===== config.mk =====
export PLATFORM = asap7
export DESIGN_NAME = reservoir_scheduler
export DESIGN_NICKNAME = d
export VERILOG_FILES = /design/src/rtl/reservoir_scheduler.sv
export SDC_FILE = /design/constraint.sdc
export NUM_CORES = 2
export LEC_CHECK = 0
export ABC_AREA = 1
export BUFFER_PORTS_ARGS = -buffer_cell BUFx4_ASAP7_75t_R
export CAP_MARGIN = 20
export CELL_PAD_IN_SITES_DETAIL_PLACEMENT = 0
export CELL_PAD_IN_SITES_GLOBAL_PLACEMENT = 1
export CORE_UTILIZATION = 53
export CORNER = BC
export DETAILED_ROUTE_END_ITERATION = 8
export PLACE_DENSITY = 0.95
export SLEW_MARGIN = 15
export SYNTH_ARGS = -nofsm -noshare
export SYNTH_HDL_FRONTEND = slang
export SYNTH_SLANG_ARGS = --single-unit
export TNS_END_PERCENT = 1

===== constraint.sdc =====
# times in ps, capacitances in fF
create_clock -name clk -period 1335 [get_ports clk]
set_clock_uncertainty 5 [all_clocks]
set_input_delay 133.5 -clock clk [delete_from_list [all_inputs] [get_ports clk]]
set_output_delay 133.5 -clock clk [all_outputs]
set_load 5 [all_outputs]

===== src/rtl/reservoir_scheduler.sv =====
// reservoir_scheduler: sequences one delay-feedback reservoir run.
// Each accepted input sample is multiplied by the per-virtual-node mask, the
// reservoir is stepped once per virtual node, and every resulting node state
// is streamed to the readout together with its node index.
// Optional build macro: RESERVOIR_WARMUP_EN -- when defined, the node states of
// the first WARMUP_SAMPLES samples of each run are not streamed (the reservoir
// is still stepped for them).
module reservoir_scheduler #(
  parameter int unsigned VIRTUAL_NODES  = 10,
  parameter int unsigned DATA_WIDTH     = 32,
  parameter int unsigned FRAC_BITS      = 16,
  parameter int unsigned CNT_WIDTH      = 16,
  parameter int unsigned WARMUP_SAMPLES = 4
) (
  input  logic                             clk,
  input  logic                             rst,
  input  logic                             start,
  input  logic [CNT_WIDTH-1:0]             num_samples,
  output logic                             busy,
  output logic                             done,
  input  logic                             s_valid,
  output logic                             s_ready,
  input  logic [DATA_WIDTH-1:0]            s_data,
  output logic [$clog2(VIRTUAL_NODES)-1:0] mask_addr,
  input  logic [DATA_WIDTH-1:0]            mask_data,
  output logic                             res_en,
  output logic [DATA_WIDTH-1:0]            res_din,
  input  logic [DATA_WIDTH-1:0]            res_dout,
  output logic                             m_valid,
  input  logic                             m_ready,
  output logic [DATA_WIDTH-1:0]            m_data,
  output logic [$clog2(VIRTUAL_NODES)-1:0] m_node
);

  localparam int unsigned NODE_W = $clog2(VIRTUAL_NODES);
  localparam logic [NODE_W-1:0] NODE_LAST = NODE_W'(VIRTUAL_NODES - 1);

`ifdef RESERVOIR_WARMUP_EN
  localparam bit WARMUP_ON = 1'b1;
`else
  localparam bit WARMUP_ON = 1'b0;
`endif

  typedef enum logic [2:0] {
    IDLE   = 3'd0,
    WAIT_S = 3'd1,
    MASK   = 3'd2,
    STEP   = 3'd3,
    OUT    = 3'd4
  } state_e;

  state_e                  state_q, state_d;
  logic [NODE_W-1:0]       node_q, node_d;
  logic [CNT_WIDTH-1:0]    sample_cnt_q, sample_cnt_d;
  logic [CNT_WIDTH-1:0]    num_samples_q, num_samples_d;
  logic [DATA_WIDTH-1:0]   s_data_q, s_data_d;
  logic                    busy_q, busy_d;
  logic                    done_q, done_d;
  logic                    s_ready_q, s_ready_d;
  logic                    res_en_q, res_en_d;
  logic                    m_valid_q, m_valid_d;
  logic [NODE_W-1:0]       m_node_q, m_node_d;
  logic [NODE_W-1:0]       mask_addr_q, mask_addr_d;

  logic                    advance_s;
  logic                    warm_s;
  logic [CNT_WIDTH-1:0]    cnt_inc_s;
  logic signed [2*DATA_WIDTH-1:0] prod_s;
  logic [DATA_WIDTH-1:0]   scaled_s;

  assign cnt_inc_s = sample_cnt_q + CNT_WIDTH'(1'b1);
  // Warm-up samples skip the readout; constant false in the default build.
  assign warm_s    = WARMUP_ON && (sample_cnt_q < CNT_WIDTH'(WARMUP_SAMPLES));

  // Full-precision signed product of sample and mask, then drop the mask's
  // fractional bits and truncate back to the datapath width (no saturation).
  assign prod_s   = $signed({{DATA_WIDTH{s_data_q[DATA_WIDTH-1]}}, s_data_q}) *
                    $signed({{DATA_WIDTH{mask_data[DATA_WIDTH-1]}}, mask_data});
  assign scaled_s = DATA_WIDTH'(prod_s >>> FRAC_BITS);

  // mask_data only arrives in the STEP cycle, so res_din is formed
  // combinationally there; it reads zero whenever the reservoir is not stepped.
  assign res_din = res_en_q ? scaled_s : {DATA_WIDTH{1'b0}};
  // The reservoir only moves on res_en, which is never raised in OUT, so its
  // post-step output is frozen for as long as the beat is pending.
  assign m_data  = m_valid_q ? res_dout : {DATA_WIDTH{1'b0}};

  assign busy      = busy_q;
  assign done      = done_q;
  assign s_ready   = s_ready_q;
  assign res_en    = res_en_q;
  assign m_valid   = m_valid_q;
  assign m_node    = m_node_q;
  assign mask_addr = mask_addr_q;

  // Next-state, counter and registered-output computation.
  always_comb begin
    state_d       = state_q;
    node_d        = node_q;
    sample_cnt_d  = sample_cnt_q;
    num_samples_d = num_samples_q;
    s_data_d      = s_data_q;
    done_d        = 1'b0;
    advance_s     = 1'b0;

    case (state_q)
      IDLE: begin
        if (start) begin
          if (num_samples == {CNT_WIDTH{1'b0}}) begin
            done_d = 1'b1;
          end else begin
            num_samples_d = num_samples;
            sample_cnt_d  = {CNT_WIDTH{1'b0}};
            node_d        = {NODE_W{1'b0}};
            state_d       = WAIT_S;
          end
        end else begin
          state_d = IDLE;
        end
      end
      WAIT_S: begin
        if (s_valid && s_ready_q) begin
          s_data_d = s_data;
          node_d   = {NODE_W{1'b0}};
          state_d  = MASK;
        end else begin
          state_d = WAIT_S;
        end
      end
      MASK: begin
        state_d = STEP;
      end
      STEP: begin
        if (warm_s) begin
          advance_s = 1'b1;
        end else begin
          state_d = OUT;
        end
      end
      OUT: begin
        if (m_ready) begin
          advance_s = 1'b1;
        end else begin
          state_d = OUT;
        end
      end
      default: begin
        state_d = IDLE;
      end
    endcase

    // Move to the next virtual node, or close the sample (and maybe the run).
    if (advance_s) begin
      if (node_q != NODE_LAST) begin
        node_d  = node_q + NODE_W'(1'b1);
        state_d = MASK;
      end else begin
        node_d       = {NODE_W{1'b0}};
        sample_cnt_d = cnt_inc_s;
        if (cnt_inc_s == num_samples_q) begin
          done_d  = 1'b1;
          state_d = IDLE;
        end else begin
          state_d = WAIT_S;
        end
      end
    end else begin
      node_d = node_d;
    end

    busy_d      = (state_d != IDLE);
    s_ready_d   = (state_d == WAIT_S);
    res_en_d    = (state_d == STEP);
    m_valid_d   = (state_d == OUT);
    m_node_d    = (state_d == OUT)  ? node_d : m_node_q;
    mask_addr_d = (state_d == MASK) ? node_d : mask_addr_q;
  end

  // State, counters and output registers; async reset abandons any partial run.
  always_ff @(posedge clk or negedge rst) begin
    if (!rst) begin
      state_q       <= IDLE;
      node_q        <= {NODE_W{1'b0}};
      sample_cnt_q  <= {CNT_WIDTH{1'b0}};
      num_samples_q <= {CNT_WIDTH{1'b0}};
      s_data_q      <= {DATA_WIDTH{1'b0}};
      busy_q        <= 1'b0;
      done_q        <= 1'b0;
      s_ready_q     <= 1'b0;
      res_en_q      <= 1'b0;
      m_valid_q     <= 1'b0;
      m_node_q      <= {NODE_W{1'b0}};
      mask_addr_q   <= {NODE_W{1'b0}};
    end else begin
      state_q       <= state_d;
      node_q        <= node_d;
      sample_cnt_q  <= sample_cnt_d;
      num_samples_q <= num_samples_d;
      s_data_q      <= s_data_d;
      busy_q        <= busy_d;
      done_q        <= done_d;
      s_ready_q     <= s_ready_d;
      res_en_q      <= res_en_d;
      m_valid_q     <= m_valid_d;
      m_node_q      <= m_node_d;
      mask_addr_q   <= mask_addr_d;
    end
  end

endmodule


==> impl_metrics.yaml <==
detailed_routing:
  routed_wl_mm: 11.5
  drt_first_iter_violations: 980
  drtPass1Iterations: 4
  postRouteAntennaNets: 0
  route.detailed.drc: 0
  via_count: 33700
  wl_per_cell_um: 2.28
  via_per_inst: 6.69
sta:
  max_freq_mhz: 935
  max_slew.worst_pin.slew_ps: 250
  finalHoldViolCount: 0
  rsz0062_at_grt: "no"
  min_period_ps: 1069
  finalSetupViolations: 0
  tns_ps: 0
  slew_violations: 0
  fin_ws_ps: 266
  fin_crit_sh: 0.801
  relSlewSlack: 0.218
hold_path:
  min_from: "state_q[0]$_DFF_PN0_"
  hp-class: "reg -> reg"
  hold_path_depth: 1
  worstHoldEndpoint: "res_en$_DFF_PN0_"
cts:
  cts_hold_buffers: 0
  clk_pin_slew_ps: 16
  numCtsBuffers: 9
  clock-sinks: 83
  clock_tree.root_cell: "BUFx8"
  htree_num_levels: 3
  clockBufferDepth: 2
  cts_resized: 0
  clock_latency_ps: 45
  cts_tree: "built"
  postCtsSetupRepairBufs: 0
placed_design:
  dp.cells: 5018
  preCtsSetupSlack_ps: 284
  io_buffer_count: 193
  dpl.hpwl_mm: 9.49
  place.gp.congestion: 0.628
yosys:
  async_reset_ff_frac: 1.00
  ys_ff_latch: 83
  yosys.cell_types.count: 38
  syn_inst: 4626
  yosys_most_used_dff: "DFFASRHQNx1"
  synth_area_sq_um: 477
  yosys_warnings: 1
  syn_avg_cell_area_sq_um: 0.103
  ys_seq_area_frac: 0.0660
run:
  cap_violations: 0
grt:
  overflow: 0
  grt_pass1_vias: 33000
  grt_pass1_wl_mm: 17.9
  grt_max_degree: 84
  grtUsageTotal: 0.139
worst_setup_path:
  r2r_setup_slack_ps: 956
  criticalPathCategory: "in -> out"
  slowest_delay_ps: 58
  startpoint_type: "input port"
  worstReg2RegStart: "state_q[0]$_DFF_PN0_"
  cp-end-kind: "output port"
  crit_fanout: 30
  r2r_cells: 6
  crit_arrival_ps: 931
  crit_required_ps: 1197
  cp_slowest_cell: "INVx2"
  r2r-end: "mask_addr[2]$_DFFE_PN0P_"
cells_and_area:
  fill_cells: 4851
  nets: 5680
  fin_cells: 5036
  areaGrowthSynthToFinish_pct: 5.05
  final_common_cell: "INVx1"
  final_cell_mix: "INVx1 (1,584), NOR2x1 (882), FAx1 (808)"
  num_antenna_cells: 0
  drive_gt1_frac: 0.163
die:
  die_y_um: 32.0
  core.rowCount: 110
  ios: 194
  die_area_sq_um: 1020
  initial_core_util: 0.537
  die_x_um: 32.0
  core-area_sq_um: 889
status:
  status: "complete, no violations"
-- cells in the mapped netlist, types with 2 or more instances --
library cell | instances | share of area
INVx1 | 1584 | 0.15
NOR2x1 | 882 | 0.16
FAx1 | 808 | 0.35
XOR2x2 | 226 | 0.076
BUFx2 | 196 | 0.030
AND2x2 | 193 | 0.035
NAND2x1 | 187 | 0.034
AO21x1 | 133 | 0.024
DFFASRHQNx1 | 83 | 0.066
AND3x1 | 67 | 0.012
AOI21x1 | 54 | 0.013
OA21x2 | 50 | 0.011
OAI21x1 | 44 | 0.011
XNOR2x2 | 33 | 0.011
AO32x1 | 29 | 0.0071
NAND3x1 | 8 | 0.0027
NOR2x2 | 6 | 0.0018
OR4x1 | 6 | 0.0013
NAND2x2 | 5 | 0.0015
INVx2 | 4 | 0.00049
AO221x1 | 3 | 0.00092
AND5x1 | 2 | 0.00049
AO22x1 | 2 | 0.00055
AOI221x1 | 2 | 0.00086
AOI22x1 | 2 | 0.00061
MAJx2 | 2 | 0.00055
NOR3x1 | 2 | 0.00067
OA211x2 | 2 | 0.00049
OR3x1 | 2 | 0.00037
-- kinds of logic after synthesis --
group | count (synthesis) | share of synthesized area
buffers and inverters | 1788 | 0.177
adders and majority gates | 810 | 0.346
other | 1 | 0.0000917
AOI/OAI and AO/OA | 322 | 0.0699
xor gates and xnor gates | 260 | 0.0875
and+or+nand+nor | 1362 | 0.253
DFF | 83 | 0.0660
-- flip-flops by register name (all words and copies together) (netlist names), 2 cells and up --
register       count
s_data_q          32
sample_cnt_q      16
node_q             4
state_q            2
mask_addr          4
m_node             4
num_samples_q     16
-- critical path: cells and delay by family --
family | cells | cell delay (ps)
adders and majority gates | 7 | 293
xor gates and xnor gates | 3 | 106
buffers and inverters | 10 | 231
and+or+nand+nor | 8 | 139
AOI/OAI and AO/OA | 1 | 11
-- final cells by class --
cell class / count / area, sq um / area share
sequential: 83 / 31.5 / 0.0628
clock buffer: 9 / 1.57 / 0.00314
timing repair buffer: 234 / 23.6 / 0.0471
tie: 83 / 3.63 / 0.00725
tap: 276 / 8.05 / 0.0161
inverter: 1590 / 69.7 / 0.139
clock inverter: 7 / 1.92 / 0.00384
multi-input combinational: 2754 / 361 / 0.721
-- layer usage --
metal	wire length (um)	GRT usage	vias up	part of all wire
M7	7	0	-	0.00061
M6	10	0	4	0.00087
M5	262	0.0214	10	0.023
M4	2520	0.0743	228	0.22
M3	5510	0.276	3220	0.48
M2	3180	0.310	19000	0.28
M1	-	-	11200	-
-- stage by stage --
stage	hold slack, ps	instance area (sq um)	utilization
6_report	39.8	501	0.564
5_1_grt	41.3	501	0.564
4_1_cts	40.7	501	0.563
3_5_place_dp	42.2	497	0.560
3_3_place_gp	41.4	497	0.559
2_1_floorplan	40.5	480	-
-- how the worst max path moves through the flow --
| stage | end | depth (start not counted) | startpoint |
|---|---|---|---|
| 2_1_floorplan | res_din[31] | 28 | mask_data[5] |
| 3_3_place_gp | res_din[28] | 29 | mask_data[6] |
| 3_5_place_dp | res_din[28] | 29 | mask_data[6] |
| 4_1_cts | res_din[28] | 29 | mask_data[6] |
| 5_1_grt | res_din[31] | 29 | mask_data[6] |
| 6_report | res_din[28] | 29 | mask_data[6] |
Power is not shown: default switching activity piles up to over one toggle a cycle in this logic, so the estimate is an artifact.
